--- src/rtl/hazard_ctrl_if.sv ---
// hazard_ctrl_if -- control bundle between the ID-stage hazard sequencer and
// the rest of the pipeline. The pipeline side is the master: it drives the
// decode, load and data-memory status. The sequencer is the slave: it returns
// the enables, flushes and status. HAZARD_PERF_CNT_EN adds the stall/flush
// performance counters to the bundle.
interface hazard_ctrl_if #(
  parameter int REG_ADDR_WIDTH = 5
`ifdef HAZARD_PERF_CNT_EN
  , parameter int CNT_WIDTH = 32
`endif
);
  logic [6:0]                IF_ID_inst_opcode;
  logic [REG_ADDR_WIDTH-1:0] IF_ID_rs1;
  logic [REG_ADDR_WIDTH-1:0] IF_ID_rs2;
  logic                      ID_EX_mem_rd_en;
  logic [REG_ADDR_WIDTH-1:0] ID_EX_rd;
  logic                      EX_MEM_mem_rd_en;
  logic [REG_ADDR_WIDTH-1:0] EX_MEM_rd;
  logic                      branch_taken;
  logic                      dmem_req;
  logic                      dmem_ready;

  logic       pc_wr_en;
  logic       IF_ID_wr_en;
  logic       ID_EX_wr_en;
  logic       EX_MEM_wr_en;
  logic       IF_ID_flush;
  logic       ID_EX_flush;
  logic       MEM_WB_flush;
  logic [1:0] hazard_state;
  logic       mem_err;

`ifdef HAZARD_PERF_CNT_EN
  logic [CNT_WIDTH-1:0] perf_ld_stall;
  logic [CNT_WIDTH-1:0] perf_br_stall;
  logic [CNT_WIDTH-1:0] perf_mem_stall;
  logic [CNT_WIDTH-1:0] perf_flush;

  modport master (
    output IF_ID_inst_opcode, IF_ID_rs1, IF_ID_rs2, ID_EX_mem_rd_en, ID_EX_rd,
           EX_MEM_mem_rd_en, EX_MEM_rd, branch_taken, dmem_req, dmem_ready,
    input  pc_wr_en, IF_ID_wr_en, ID_EX_wr_en, EX_MEM_wr_en, IF_ID_flush,
           ID_EX_flush, MEM_WB_flush, hazard_state, mem_err,
           perf_ld_stall, perf_br_stall, perf_mem_stall, perf_flush
  );

  modport slave (
    input  IF_ID_inst_opcode, IF_ID_rs1, IF_ID_rs2, ID_EX_mem_rd_en, ID_EX_rd,
           EX_MEM_mem_rd_en, EX_MEM_rd, branch_taken, dmem_req, dmem_ready,
    output pc_wr_en, IF_ID_wr_en, ID_EX_wr_en, EX_MEM_wr_en, IF_ID_flush,
           ID_EX_flush, MEM_WB_flush, hazard_state, mem_err,
           perf_ld_stall, perf_br_stall, perf_mem_stall, perf_flush
  );
`else
  modport master (
    output IF_ID_inst_opcode, IF_ID_rs1, IF_ID_rs2, ID_EX_mem_rd_en, ID_EX_rd,
           EX_MEM_mem_rd_en, EX_MEM_rd, branch_taken, dmem_req, dmem_ready,
    input  pc_wr_en, IF_ID_wr_en, ID_EX_wr_en, EX_MEM_wr_en, IF_ID_flush,
           ID_EX_flush, MEM_WB_flush, hazard_state, mem_err
  );

  modport slave (
    input  IF_ID_inst_opcode, IF_ID_rs1, IF_ID_rs2, ID_EX_mem_rd_en, ID_EX_rd,
           EX_MEM_mem_rd_en, EX_MEM_rd, branch_taken, dmem_req, dmem_ready,
    output pc_wr_en, IF_ID_wr_en, ID_EX_wr_en, EX_MEM_wr_en, IF_ID_flush,
           ID_EX_flush, MEM_WB_flush, hazard_state, mem_err
  );
`endif
endinterface

--- src/rtl/hazard_ctrl.sv ---
// hazard_ctrl -- stall/flush sequencer for the 5-stage core. The controls are
// Mealy outputs decoded from the current inputs. The state register records
// which condition was active in the previous cycle and times data-memory waits.
// Define HAZARD_PERF_CNT_EN to add the stall/flush cycle counters.
//
//   state    | meaning
//   ---------+---------------------------------------------------------
//   RUN      | no stall last cycle
//   LD_STALL | load-use bubble inserted last cycle
//   BR_STALL | second bubble for a branch that depends on a load in MEM
//   MEM_WAIT | pipe frozen on data memory; wait timer running
module hazard_ctrl #(
  parameter int REG_ADDR_WIDTH = 5,
  parameter int MEM_TIMEOUT    = 16
`ifdef HAZARD_PERF_CNT_EN
  , parameter int CNT_WIDTH    = 32
`endif
) (
  input logic          clk,
  input logic          rst_n,
  hazard_ctrl_if.slave bus
);

  typedef enum logic [1:0] {
    RUN      = 2'd0,
    LD_STALL = 2'd1,
    BR_STALL = 2'd2,
    MEM_WAIT = 2'd3
  } state_t;

  localparam logic [6:0] OP_R = 7'b0110011;
  localparam logic [6:0] OP_S = 7'b0100011;
  localparam logic [6:0] OP_B = 7'b1100011;

  // The wait timer counts down the cycles left in MEM_WAIT. It is reloaded
  // whenever the FSM is elsewhere, so it reads zero on the last allowed wait cycle.
  localparam int              WAIT_W    = $clog2(MEM_TIMEOUT);
  localparam logic [WAIT_W-1:0] WAIT_LOAD = WAIT_W'(MEM_TIMEOUT - 1);

  state_t              state, state_nxt;
  logic [WAIT_W-1:0]   wait_cnt;
  logic                mem_err;
  logic                uses_rs2, is_branch, mem_busy, ld_use, br_ld, timeout;

  function automatic logic reg_hit(input logic [REG_ADDR_WIDTH-1:0] rd,
                                   input logic [REG_ADDR_WIDTH-1:0] rs1,
                                   input logic [REG_ADDR_WIDTH-1:0] rs2,
                                   input logic                      use2);
    return (rd != '0) && ((rd == rs1) || (use2 && (rd == rs2)));
  endfunction

  // Decode the hazard conditions from the ID, EX and MEM stage fields.
  always_comb begin
    uses_rs2  = (bus.IF_ID_inst_opcode == OP_R) || (bus.IF_ID_inst_opcode == OP_S) ||
                (bus.IF_ID_inst_opcode == OP_B);
    is_branch = (bus.IF_ID_inst_opcode == OP_B);
    mem_busy  = bus.dmem_req && !bus.dmem_ready && !mem_err;
    ld_use    = bus.ID_EX_mem_rd_en &&
                reg_hit(bus.ID_EX_rd, bus.IF_ID_rs1, bus.IF_ID_rs2, uses_rs2);
    br_ld     = is_branch && bus.EX_MEM_mem_rd_en &&
                reg_hit(bus.EX_MEM_rd, bus.IF_ID_rs1, bus.IF_ID_rs2, uses_rs2);
    timeout   = (state == MEM_WAIT) && (wait_cnt == '0) && mem_busy;
  end

  // Priority resolve: freeze, then bubble, then branch flush.
  always_comb begin
    state_nxt        = RUN;
    bus.pc_wr_en     = 1'b1;
    bus.IF_ID_wr_en  = 1'b1;
    bus.ID_EX_wr_en  = 1'b1;
    bus.EX_MEM_wr_en = 1'b1;
    bus.IF_ID_flush  = 1'b0;
    bus.ID_EX_flush  = 1'b0;
    bus.MEM_WB_flush = 1'b0;
    if (mem_busy) begin
      state_nxt        = MEM_WAIT;
      bus.pc_wr_en     = 1'b0;
      bus.IF_ID_wr_en  = 1'b0;
      bus.ID_EX_wr_en  = 1'b0;
      bus.EX_MEM_wr_en = 1'b0;
      bus.MEM_WB_flush = 1'b1;
    end else if (ld_use || br_ld) begin
      state_nxt       = ld_use ? LD_STALL : BR_STALL;
      bus.pc_wr_en    = 1'b0;
      bus.IF_ID_wr_en = 1'b0;
      bus.ID_EX_flush = 1'b1;
    end else if (is_branch && bus.branch_taken) begin
      bus.IF_ID_flush = 1'b1;
    end
  end

  // State register, wait timer and sticky timeout flag.
  always_ff @(posedge clk or negedge rst_n) begin
    if (!rst_n) begin
      state    <= RUN;
      wait_cnt <= '0;
      mem_err  <= 1'b0;
    end else begin
      state <= state_nxt;
      if (state != MEM_WAIT)
        wait_cnt <= WAIT_LOAD;
      else if (wait_cnt != '0)
        wait_cnt <= wait_cnt - 1'b1;
      if (timeout)
        mem_err <= 1'b1;
    end
  end

  assign bus.hazard_state = state;
  assign bus.mem_err      = mem_err;

`ifdef HAZARD_PERF_CNT_EN
  // Count the cycles in which each action wins the priority resolve.
  always_ff @(posedge clk or negedge rst_n) begin
    if (!rst_n) begin
      bus.perf_ld_stall  <= '0;
      bus.perf_br_stall  <= '0;
      bus.perf_mem_stall <= '0;
      bus.perf_flush     <= '0;
    end else begin
      if (mem_busy)
        bus.perf_mem_stall <= bus.perf_mem_stall + 1'b1;
      else if (ld_use)
        bus.perf_ld_stall <= bus.perf_ld_stall + 1'b1;
      else if (br_ld)
        bus.perf_br_stall <= bus.perf_br_stall + 1'b1;
      if (bus.IF_ID_flush)
        bus.perf_flush <= bus.perf_flush + 1'b1;
    end
  end
`endif

endmodule
--- src/flat_wrapper.sv ---
// flat-port wrapper written by rule: the top's interface ports become plain ports
module hazard_ctrl_flat 
#(
  parameter int REG_ADDR_WIDTH = 5,
  parameter int MEM_TIMEOUT    = 16

)
  (clk, rst_n, bus_IF_ID_inst_opcode, bus_IF_ID_rs1, bus_IF_ID_rs2, bus_ID_EX_mem_rd_en, bus_ID_EX_rd, bus_EX_MEM_mem_rd_en, bus_EX_MEM_rd, bus_branch_taken, bus_dmem_req, bus_dmem_ready, bus_pc_wr_en, bus_IF_ID_wr_en, bus_ID_EX_wr_en, bus_EX_MEM_wr_en, bus_IF_ID_flush, bus_ID_EX_flush, bus_MEM_WB_flush, bus_hazard_state, bus_mem_err);
  hazard_ctrl_if #(.REG_ADDR_WIDTH(REG_ADDR_WIDTH)) bus_i ();
  input logic clk;
  input logic rst_n;
  input wire logic [$bits(bus_i.IF_ID_inst_opcode)-1:0] bus_IF_ID_inst_opcode;
  input wire logic [$bits(bus_i.IF_ID_rs1)-1:0] bus_IF_ID_rs1;
  input wire logic [$bits(bus_i.IF_ID_rs2)-1:0] bus_IF_ID_rs2;
  input wire logic [$bits(bus_i.ID_EX_mem_rd_en)-1:0] bus_ID_EX_mem_rd_en;
  input wire logic [$bits(bus_i.ID_EX_rd)-1:0] bus_ID_EX_rd;
  input wire logic [$bits(bus_i.EX_MEM_mem_rd_en)-1:0] bus_EX_MEM_mem_rd_en;
  input wire logic [$bits(bus_i.EX_MEM_rd)-1:0] bus_EX_MEM_rd;
  input wire logic [$bits(bus_i.branch_taken)-1:0] bus_branch_taken;
  input wire logic [$bits(bus_i.dmem_req)-1:0] bus_dmem_req;
  input wire logic [$bits(bus_i.dmem_ready)-1:0] bus_dmem_ready;
  output wire logic [$bits(bus_i.pc_wr_en)-1:0] bus_pc_wr_en;
  output wire logic [$bits(bus_i.IF_ID_wr_en)-1:0] bus_IF_ID_wr_en;
  output wire logic [$bits(bus_i.ID_EX_wr_en)-1:0] bus_ID_EX_wr_en;
  output wire logic [$bits(bus_i.EX_MEM_wr_en)-1:0] bus_EX_MEM_wr_en;
  output wire logic [$bits(bus_i.IF_ID_flush)-1:0] bus_IF_ID_flush;
  output wire logic [$bits(bus_i.ID_EX_flush)-1:0] bus_ID_EX_flush;
  output wire logic [$bits(bus_i.MEM_WB_flush)-1:0] bus_MEM_WB_flush;
  output wire logic [$bits(bus_i.hazard_state)-1:0] bus_hazard_state;
  output wire logic [$bits(bus_i.mem_err)-1:0] bus_mem_err;
  assign bus_i.IF_ID_inst_opcode = bus_IF_ID_inst_opcode;
  assign bus_i.IF_ID_rs1 = bus_IF_ID_rs1;
  assign bus_i.IF_ID_rs2 = bus_IF_ID_rs2;
  assign bus_i.ID_EX_mem_rd_en = bus_ID_EX_mem_rd_en;
  assign bus_i.ID_EX_rd = bus_ID_EX_rd;
  assign bus_i.EX_MEM_mem_rd_en = bus_EX_MEM_mem_rd_en;
  assign bus_i.EX_MEM_rd = bus_EX_MEM_rd;
  assign bus_i.branch_taken = bus_branch_taken;
  assign bus_i.dmem_req = bus_dmem_req;
  assign bus_i.dmem_ready = bus_dmem_ready;
  assign bus_pc_wr_en = bus_i.pc_wr_en;
  assign bus_IF_ID_wr_en = bus_i.IF_ID_wr_en;
  assign bus_ID_EX_wr_en = bus_i.ID_EX_wr_en;
  assign bus_EX_MEM_wr_en = bus_i.EX_MEM_wr_en;
  assign bus_IF_ID_flush = bus_i.IF_ID_flush;
  assign bus_ID_EX_flush = bus_i.ID_EX_flush;
  assign bus_MEM_WB_flush = bus_i.MEM_WB_flush;
  assign bus_hazard_state = bus_i.hazard_state;
  assign bus_mem_err = bus_i.mem_err;
  hazard_ctrl #(.REG_ADDR_WIDTH(REG_ADDR_WIDTH), .MEM_TIMEOUT(MEM_TIMEOUT)) u_core (.clk(clk), .rst_n(rst_n), .bus(bus_i));
endmodule
--- config.mk ---
export PLATFORM = ihp-sg13g2
export DESIGN_NAME = hazard_ctrl_flat
export DESIGN_NICKNAME = d
export VERILOG_FILES = /design/src/rtl/hazard_ctrl_if.sv /design/src/rtl/hazard_ctrl.sv /design/src/flat_wrapper.sv
export SDC_FILE = /design/constraint.sdc
export NUM_CORES = 1
export LEC_CHECK = 0
export BUFFER_PORTS_ARGS = -buffer_cell sg13g2_buf_4
export CORE_AREA = 20 20 83 86
export DETAILED_ROUTE_END_ITERATION = 7
export DIE_AREA = 0 0 103 106
export HOLD_SLACK_MARGIN = 0.02
export PLACE_DENSITY = 0.54
export SYNTH_ARGS = -nofsm -noshare
export SYNTH_HDL_FRONTEND = slang
export SYNTH_SLANG_ARGS = --single-unit
--- constraint.sdc ---
create_clock -name clk -period 0.9 [get_ports clk]
set_input_delay 0.18 -clock clk [delete_from_list [all_inputs] [get_ports clk]]
set_output_delay 0.18 -clock clk [all_outputs]
set_load 0.01 [all_outputs]
==> Word level (Yosys, flattened, before mapping) <==
Index checks and enable logic that the tools add are counted.
{ "word_totals": {"reg_bits": 7, "input_bits": 34, "out_inout_bits": 10, "wordCells": 51} }
{ "op_classes": {"n_addsub": 1, "eq_ne": 9, "mux": 14, "reduce_logical": 24} }
{ "op_table": {"columns": ["op", "n"], "rows": [
  ["5-bit equality test", 4],
  ["7-bit by 6-bit equality test with 1-bit output (second input constant)", 2],
  ["1-bit logical AND", 12],
  ["5-bit nonzero test", 2],
  ["1-bit two-way mux", 9],
  ["4-bit two-way mux", 2],
  ["7-bit equality test (second input constant)", 1],
  ["2-bit two-way mux", 3],
  ["1-bit logical OR", 5],
  ["4-bit zero test", 1],
  ["4-bit nonzero test", 1],
  ["4-bit by 1-bit subtractor with 4-bit output (second input constant)", 1],
  ["2-bit equality test (second input constant)", 1],
  ["1-bit zero test", 2],
  ["2-bit != test (second input constant)", 1],
  ["2-bit nonzero test", 1]
]} }

==> Depth between registers and ports, before layout <==
Gate-level depths: netlist of run 1.
{ "logic_depth": {"ltp_word": 10, "mapped_depth": 6, "ltp_nobuf": 5} }

==> Least setup slack after synthesis of run 1 <==
OpenSTA, ideal clock, no wires.
{ "synth_path": {"path_type": "input-to-output", "start": "in bus_dmem_req", "end": "out bus_pc_wr_en", "arrival_ns": 0.864, "required_time_ns": 0.720, "path_slack_ns": -0.144, "stages": 6, "n_path_buf": 1, "path_cell_list": "inv_1 > nor3_1 > inv_1 > o21ai_1 > nor2_1 > buf_1"} }
{ "synth_via": {"elab_chain_len": 3} }
{ "synth_rtl": {"columns": ["item", "line_no", "source"], "rows": [
  ["start, declared", "flat_wrapper.sv:20", "input wire logic [$bits(bus_i.dmem_req)-1:0] bus_dmem_req;"],
  ["1-bit logical AND (2 in series)", "hazard_ctrl.sv:57", "mem_busy = bus.dmem_req && !bus.dmem_ready && !mem_err;"],
  ["1-bit two-way mux", null, null],
  ["end, declared", "flat_wrapper.sv:22", "output wire logic [$bits(bus_i.pc_wr_en)-1:0] bus_pc_wr_en;"]
]} }
Every way passes these cells.

==> Worst setup path in the final report of run 1 <==
{ "layout_path": {"start": "in bus_ID_EX_rd[3]", "end": "out bus_IF_ID_flush"} }
{ "layout_via": {"elab_chain_len": 8, "elab_cells_between_ends": 10, "classes_between": "eq/ne (2); mux (2); reduce/logical (6)"} }
{ "layout_rtl": {"columns": ["item", "line_no", "source"], "rows": [
  ["start, declared", "flat_wrapper.sv:16", "input wire logic [$bits(bus_i.ID_EX_rd)-1:0] bus_ID_EX_rd;"],
  ["5-bit equality test", "hazard_ctrl.sv:49", "return (rd != '0) && ((rd == rs1) || (use2 && (rd == rs2)));"],
  ["1-bit logical AND", "hazard_ctrl.sv:49", null],
  ["1-bit logical OR", "hazard_ctrl.sv:49", null],
  ["1-bit logical AND *", "hazard_ctrl.sv:49", null],
  ["1-bit logical AND *", "hazard_ctrl.sv:58", "ld_use = bus.ID_EX_mem_rd_en &&"],
  ["1-bit logical OR *", "hazard_ctrl.sv:82", "end else if (ld_use || br_ld) begin"],
  ["1-bit two-way mux *", "hazard_ctrl.sv:82", null],
  ["1-bit two-way mux *", "hazard_ctrl.sv:75", "if (mem_busy) begin"],
  ["end, declared", "flat_wrapper.sv:26", "output wire logic [$bits(bus_i.IF_ID_flush)-1:0] bus_IF_ID_flush;"]
]} }
Every way passes the cells marked *; elsewhere a longest branch is shown, timed or not.

==> impl_results.md, run 1 <==
* Cell Int Power at around 0.00059 W
* Critical Path RT at 0.72 ns
* Final hold violations at 0
* Crit path capture type: primary output
* Number of setup violations in the final report at 5
* Setup crit start kind: input pin
* Most frequent CP cell: o21ai_1
* Reg2Reg Depth at 5
* DR vias at roughly 700
* Width of the chip at 103 µm
* Pleak at ~130 nW
* Drt first pass iters at 4
* Clock Skews at 0.00757 ns
* Clock root buffer: buf_2
* Layout cell share with drive strength beyond 1 at between 40% and 50%
* Post-synthesis cell count at 76
* Overall routing resource usage at 4.46%
* WHS at 0.236 ns
* CP Cell Sequence: buf_16 -> or4_1 -> o21ai_1 -> o21ai_1 -> buf_1 -> nor4_2 -> buf_4
* Failing checks: setup timing
* Syn nets at 110
* Routed len/inst at roughly 25 µm
* Final nets at 174
* Area leader, netlist: dfrbpq_1
* Fin cells at 139
* Max Clock Freq at 820 MHz
* Worst Setup SP: bus_ID_EX_rd[3]
* Max-fanout violation count at 0
* Slew HR at 92.7%
* Clk buf depth at 2
* Yosys top cell area share at 31.0%
* TritonCTS Buffers at 3
* Post-Layout Inst Area at a little over 2000 µm²
* Boundary pin count at 44
* Final cycle utilization of the critical path at 136%
* Pin count of the biggest net entering global routing at 8
* Register area share after synthesis at 31.0%
* Gpl congestion at 0.581
* Clock sinks at 7
* Starting DRT DRC Count at 25
* RSZ-0062 raised after global routing: yes
* H-tree Lvls at 1
* Routed vias/inst at between 5 and 6
* Port-buffer cells at 43
* Sw Ratio at 19.5%
* Initial antenna violation count at 0
* Worst-skew pair later-pin latency at 0.15 ns
* Site row count at 16
* Post-synthesis cell area at 1110 µm²
* Inst Count DP at 132
* Clock Pin Slew Worst Setup and Hold Paths at 0.05 ns
* Starting density of the core at 29.3%
* Ranking of synthesized cells by area: dfrbpq_1 (31%), xor2_1 (26%), o21ai_1 (4.9%)
* Register share of total power at 53.1%
* Clk pwr share at 19.0%
* Max stage delay on crit path at 0.20 ns
* Combinational power share at 27.9%
* Area Overhead vs Synth at 82.1%
* #FFs+latches synth at 7
* CP Data Arrival Time at 1.04 ns
* Post-synth cell types at 22
* Mapped Avg Cell Area at 14.6 µm²
* Tap cells at 0
* Worst min-delay path category: input pin to asynchronous set/reset pin
* Antenna Nets Post-Route at 0
* R2R setup slack at 0.12 ns
* Drc violations at 0
* Final Util at 53.4%
* Die area at 10900 µm²
* Reg2reg end: u_core.bus.mem_err
* Max Cap Viol at 0
* Pwr per Cell Area at approximately 360 nW/µm²
* Die height at between 100 and 150 µm
* Core Region at between 3000 and 4000 µm²
* Dpl cell area at 1840 µm²
* Vias in the first global route at 776
* CTS tree: done
* # diodes at 0
* Status: finished, violations left
* Reg-to-Reg Start: u_core.bus.mem_err
* Crit Path Max Fanout at 3
* P_sw at roughly 0.00014 W
* Pre-CTS WS at -0.296 ns
* Grt ovf at 0
* Final worst setup slack at -0.320 ns
* Crit Path Category: input pin to primary output
* Max Slew Vio Count at 0
* Final Critical Period at between 1 and 1.5 ns
* DP Wirelength at 2.89 mm
* Peak supply drop at between 800 and 900 µV
* Total length of routed wires at around 3.4 mm
* CP max stage cell: or4_1
* Global-route wire length before repair at 5.20 mm
* Worst Tran Pin Value at roughly 0.18 ns
* Yosys warning total at 1
[what timing repair did]
action                     in CTS  in global routing
setup endpoints to repair       6                  9
pin swaps                       3                 13
setup buffers                   0                  8
gates cloned                    0                  0
hold buffers                    0                  0
gates resized for setup         5                 13
[placed cells by master, fill, tap and decap left out, types with 2 or more instances in the layout]
cell / Yosys / routed
buf_4: 0 / 37
xor2_1: 20 / 20
buf_1: 2 / 14
o21ai_1: 6 / 6
buf_2: 0 / 6
buf_8: 0 / 6
dfrbpq_1: 7 / 6
inv_1: 5 / 5
nand2_1: 4 / 4
nor3_2: 1 / 3
nor2_1: 4 / 3
and2_1: 3 / 3
nor4_2: 2 / 3
or4_1: 3 / 3
nor3_1: 5 / 3
nand2b_1: 2 / 2
a22oi_1: 2 / 2
or2_1: 2 / 2
nand3_1: 2 / 2
[cells by family (layout without fill, tap and decap cells)]
kind of cell / after synthesis / after routing / share of synthesized area [%]
AOI/OAI and AO/OA: 10 / 10 / 8.85
xor gates and xnor gates: 20 / 20 / 26.2
buffers and inverters: 7 / 70 / 3.77
DFF: 7 / 7 / 31.0
and+or+nand+nor: 32 / 32 / 30.2
[power by group through the flow]
stage	clock network, W	logic (W)	registers (W)
floorplan	0	0.0000628	0.000393
global placement	0	0.000182	0.000393
detailed placement	0	0.000183	0.000393
CTS	0.000144	0.000189	0.000388
global route	0.000156	0.000221	0.000388
finish	0.000139	0.000204	0.000389
[worst max-delay path, delay by kind of cell]
| family | cells | cell delay, ns |
|---|---|---|
| buf+inv | 3 | 0.28 |
| compound gates | 2 | 0.24 |
| simple gates | 2 | 0.34 |
[worst max path at each step]
stage                           end  slack (ns)  cells after the start
floorplan           bus_IF_ID_flush       -0.10                      4
global placement    bus_ID_EX_flush       -0.29                      8
detailed placement  bus_ID_EX_flush       -0.30                      8
CTS                 bus_IF_ID_flush       -0.28                      6
global route        bus_IF_ID_flush       -0.39                      9
finish              bus_IF_ID_flush       -0.32                      7
[sequential cells by signal (all words and copies together), names as in the netlist]
name                     count
u_core.wait_cnt              4
u_core.bus.hazard_state      2
u_core.bus.mem_err           1
[through the flow]
step                      TNS, ns  total power, W
after floorplan            -0.261        0.000456
after global placement      -1.42        0.000575
after detailed placement    -1.46        0.000576
after CTS                   -1.15        0.000720
after global routing        -1.62        0.000765
final                       -1.30        0.000732
[final cells by class]
type / count / area [µm²]
Inverter: 5 / 29.0
Timing Repair Buffer: 61 / 853
Multi-Input combinational cell: 62 / 757
Clock inverter: 1 / 5.44
Fill cell: 222 / 1760
Sequential cell: 7 / 345
Clock buffer: 3 / 27.2
[cells in the mapped netlist]
cell type	instances
xor2_1	20
dfrbpq_1	7
o21ai_1	6
inv_1	5
nor3_1	5
nand2_1	4
nor2_1	4
and2_1	3
or4_1	3
a22oi_1	2
buf_1	2
nand2b_1	2
nand3_1	2
nor4_2	2
or2_1	2
a21o_1	1
a21oi_1	1
nand3b_1	1
nor2b_1	1
nor3_2	1
nor4_1	1
or3_1	1
[layer usage]
metal   share of wire, %  global-route usage (%)  wire (µm)
Metal5                 0                       0          0
Metal4               1.2                       0         43
Metal3                49                    7.57       1700
Metal2                50                    10.7       1710
Note: power is estimated with default switching activity, not from simulation.
==> run 2, diff against run 1 <==
Settings changed: BUFFER_PORTS_ARGS -buffer_cell sg13g2_buf_4 to not set, DONT_BUFFER_PORTS set to 1, PLACE_DENSITY 0.54 to not set.
Clock period 0.9 ns to 1.1 ns, I/O delays scaled along.
==> run 2 against run 1 <==
The run still ends with setup timing unresolved; cell area fell by 40%; non-clock buffer count fell by 53; global-route usage fell by 1.0 points; die area did not move; first-iteration DRC count fell by 4.0%; clock skew fell by 0.0071 ns; via count fell by 26%; worst hold slack got worse by 0.073 ns; flip-flop and latch count did not move; largest cell class is now multi-input combinational cells; highest routed layer unchanged.
==> impl_results.md, run 2 (same netlist as run 1, synthesis figures left out) <==
* Status: finished, violations left (unchanged)
* Failing checks: setup timing (unchanged)
* Sw Ratio at 16.9% (was 19.5%)
* Total length of routed wires at 2.64 mm (was 3.45 mm)
* Initial antenna violation count at 0 (unchanged)
* Max Cap Viol at 0 (unchanged)
* Commonest non-fill, non-tap cells in the layout: xor2_1 (20), dfrbpq_1 (7), inv_1 (6), o21ai_1 (6), buf_1 (6) (was buf_4 (37), xor2_1 (20), buf_1 (14))
* RSZ-0062 raised after global routing: yes (unchanged)
* H-tree Lvls at 1 (unchanged)
* Clk buf depth at 2 (unchanged)
* P_sw at 0.0000831 W (was 0.000142 W)
* Setup TNS at -0.302 ns (was -1.30 ns)
* Fin cells at 86 (was 139)
* Setup crit start kind: input pin (unchanged)
* Final Critical Period at about 1.2 ns
* Port-buffer cells at 0 (was 43)
* CTS tree: done (unchanged)
* Combinational power share at 12.0% (was 27.9%)
* Crit path capture type: primary output (unchanged)
* Clock Skews at 0.000437 ns (was 0.00757 ns)
* Pin count of the biggest net entering global routing at 8 (unchanged)
* # diodes at 0 (unchanged)
* Final nets at 121 (was 174)
* Core Region at 3770 µm² (unchanged)
* Fillcell total at 256 (was 222)
* Max Slew Vio Count at 0 (unchanged)
* Critical Path RT at 0.88 ns (was 0.72 ns)
* CP Data Arrival Time at 0.98 ns (was 1.04 ns)
* Pwr per Cell Area at 405 nW/µm² (was 363 nW/µm²)
* Die area at 10900 µm² (unchanged)
* Commonest non-fill, non-tap cell in the layout: xor2_1 (was buf_4)
* CP max stage cell: or4_1 (unchanged)
* Drc violations at 0 (unchanged)
* Metal2 WL at 1.14 mm (was 1.71 mm)
* Inst Count DP at 80 (was 132)
* WHS at 0.163 ns (was 0.236 ns)
* Final hold violations at 0 (unchanged)
* Area of the multi-input gates at 749 µm² (was 757 µm²)
* Slew HR at 92.0% (was 92.7%)
* Starting DRT DRC Count at 24 (was 25)
* Grt ovf at 0 (unchanged)
* Clock root buffer: buf_2 (unchanged)
* CP Cell Sequence: or4_1 -> o21ai_1 -> o21ai_1 -> nor4_2 -> buf_2 (was buf_16 -> or4_1 -> o21ai_1 -> o21ai_1 -> buf_1 -> nor4_2 -> buf_4)
* Clock sinks at 7 (unchanged)
* Area Overhead vs Synth at 9.67% (was 82.1%)
* Final worst setup slack at -0.0962 ns (was -0.320 ns)
* Vias in the first global route at 560 (was 776)
* Gpl congestion at 0.642 (was 0.581)
* Width of the chip at 103 µm (unchanged)
* Max Clock Freq at 836 MHz
* Max stage delay on crit path at 0.19 ns (was 0.20 ns)
* Worst-skew pair later-pin latency at 0.15 ns (about the same)
* Most frequent CP cell: o21ai_1 (unchanged)
* Routed length on Metal4 at 23 µm (was 43 µm)
* Crit Path Category: input pin to primary output (unchanged)
* Site row count at 16 (unchanged)
* Max-fanout violation count at 0 (unchanged)
* Antenna Nets Post-Route at 0 (unchanged)
* Clock Pin Slew Worst Setup and Hold Paths at 0.04 ns (was 0.05 ns)
* Register share of total power at 64.7% (was 53.1%)
* Pleak at 162 nW (was 127 nW)
* Cell Int Power at 0.000409 W (was 0.000589 W)
* WL Metal3 at 1.47 mm (was 1.70 mm)
* Power Total at 0.000492 W (was 0.000732 W)
* Tap cells at 0 (unchanged)
* Hold Buf Count CTS at 0 (unchanged)
* Worst min-delay path category: input pin to asynchronous set/reset pin (unchanged)
* Routed vias/inst at 6.12 (was 5.11)
* Routed len/inst at 30.7 µm (was 24.8 µm)
* TritonCTS Buffers at 3 (unchanged)
* Global-route wire length before repair at 3.87 mm (was 5.20 mm)
* Drt first pass iters at 3 (was 4)
* Crit-path leading delay family: simple AND/OR/NAND/NOR gates (unchanged)
* Boundary pin count at 44 (unchanged)
* Max reg flops at 4 (unchanged)
* Worst Tran Pin Value at 0.201 ns (was 0.182 ns)
* DR vias at 526 (was 710)
* Post-Layout Inst Area at 1210 µm² (was 2020 µm²)
* Number of setup violations in the final report at 4 (was 5)
* DP Wirelength at 2.32 mm (was 2.89 mm)
* Biggest register: u_core.wait_cnt (unchanged)
* Clk pwr share at 23.3% (was 19.0%)
* Starting density of the core at 29.3% (unchanged)
* Die height at 106 µm (unchanged)
* Final cycle utilization of the critical path at 109%
* Crit Path Max Fanout at 3 (unchanged)
* Layout cell share with drive strength beyond 1 at 14.0% (was 43.2%)
* Dpl cell area at 1140 µm² (was 1840 µm²)
* Peak supply drop at 1580 µV (was 818 µV)
* Flip-flop and latch area at 343 µm² (was 345 µm²)
* Overall routing resource usage at 3.42% (was 4.46%)
* Buffers & Inverters on Critical Path at 1 (was 3)
==> run 2: cell types whose count changed in the layout (fill, tap and decap cells not counted) <==
cell	delta
buf_4	-37
dfrbpq_1	+1
inv_1	+1
buf_16	-1
buf_8	-6
nor3_2	-1
buf_1	-8
buf_2	-1
nor3_1	+1
inv_2	-1
dfrbpq_2	-1
==> run 2: path summary, 6_finish.rpt <==
kind | startpoint | to | slack (ns) | cells after the start
setup reg to reg | u_core.wait_cnt[0] | u_core.bus.mem_err | 0.28 | 4
max in group asynchronous | rst_n | u_core.bus.hazard_state[1] | 0.92 | 0
setup / recovery | bus_ID_EX_rd[0] | bus_IF_ID_flush | -0.1 | 5
hold / removal | rst_n | u_core.bus.mem_err | 0.16 | 0
hold reg to reg | u_core.wait_cnt[0] | u_core.wait_cnt[0] | 0.31 | 1
min in group clk | u_core.wait_cnt[0] | u_core.wait_cnt[0] | 0.31 | 1
==> run 2: worst reg2reg max path, delay by kind of cell, from the launching register on <==
kind	cells	stage delay, ns
flops	1	0.19
simple gates	4	0.52
==> run 2: layer usage <==
| layer | vias to the layer above | track usage, % | part of all wire [%] |
|---|---|---|---|
| Metal5 | - | 0 | 0 |
| Metal4 | 0 | 0.0460 | 0.87 |
| Metal2 | 238 | 7.13 | 43 |
| Metal3 | 6 | 6.55 | 56 |
| Metal1 | 282 | - | - |
==> run 2: through the flow <==
| step | setup slack [ns] | utilization, % |
|---|---|---|
| floorplan | 0.00663 | - |
| global placement | -0.0683 | 30.3 |
| detailed placement | -0.101 | 30.3 |
| CTS | -0.0715 | 31.9 |
| global route | -0.152 | 32.2 |
| finish | -0.0962 | 32.2 |
==> run 2: repair_timing <==
| item | CTS | global route |
|---|---|---|
| gates resized for setup | 3 | 1 |
| setup endpoints to repair | 4 | 4 |
| setup buffers | 1 | 1 |
| pin swaps | 3 | 4 |
==> run 2: final cells by class <==
type	instances	share of cell area (%)
clock buffers	3	2.24
flip-flops and latches	7	28.3
clock inverters	1	0.448
multi-input cells	62	61.7
inverters	5	2.24
repair buffers	8	5.08
==> run 2: power by group through the flow <==
stage | logic, W | clock network, W | registers [W]
after global routing | 0.0000650 | 0.000129 | 0.000318
after CTS | 0.0000587 | 0.000118 | 0.000318
after detailed placement | 0.0000577 | 0 | 0.000322
after global placement | 0.0000557 | 0 | 0.000322
after floorplan | 0.0000513 | 0 | 0.000322
final | 0.0000593 | 0.000115 | 0.000318
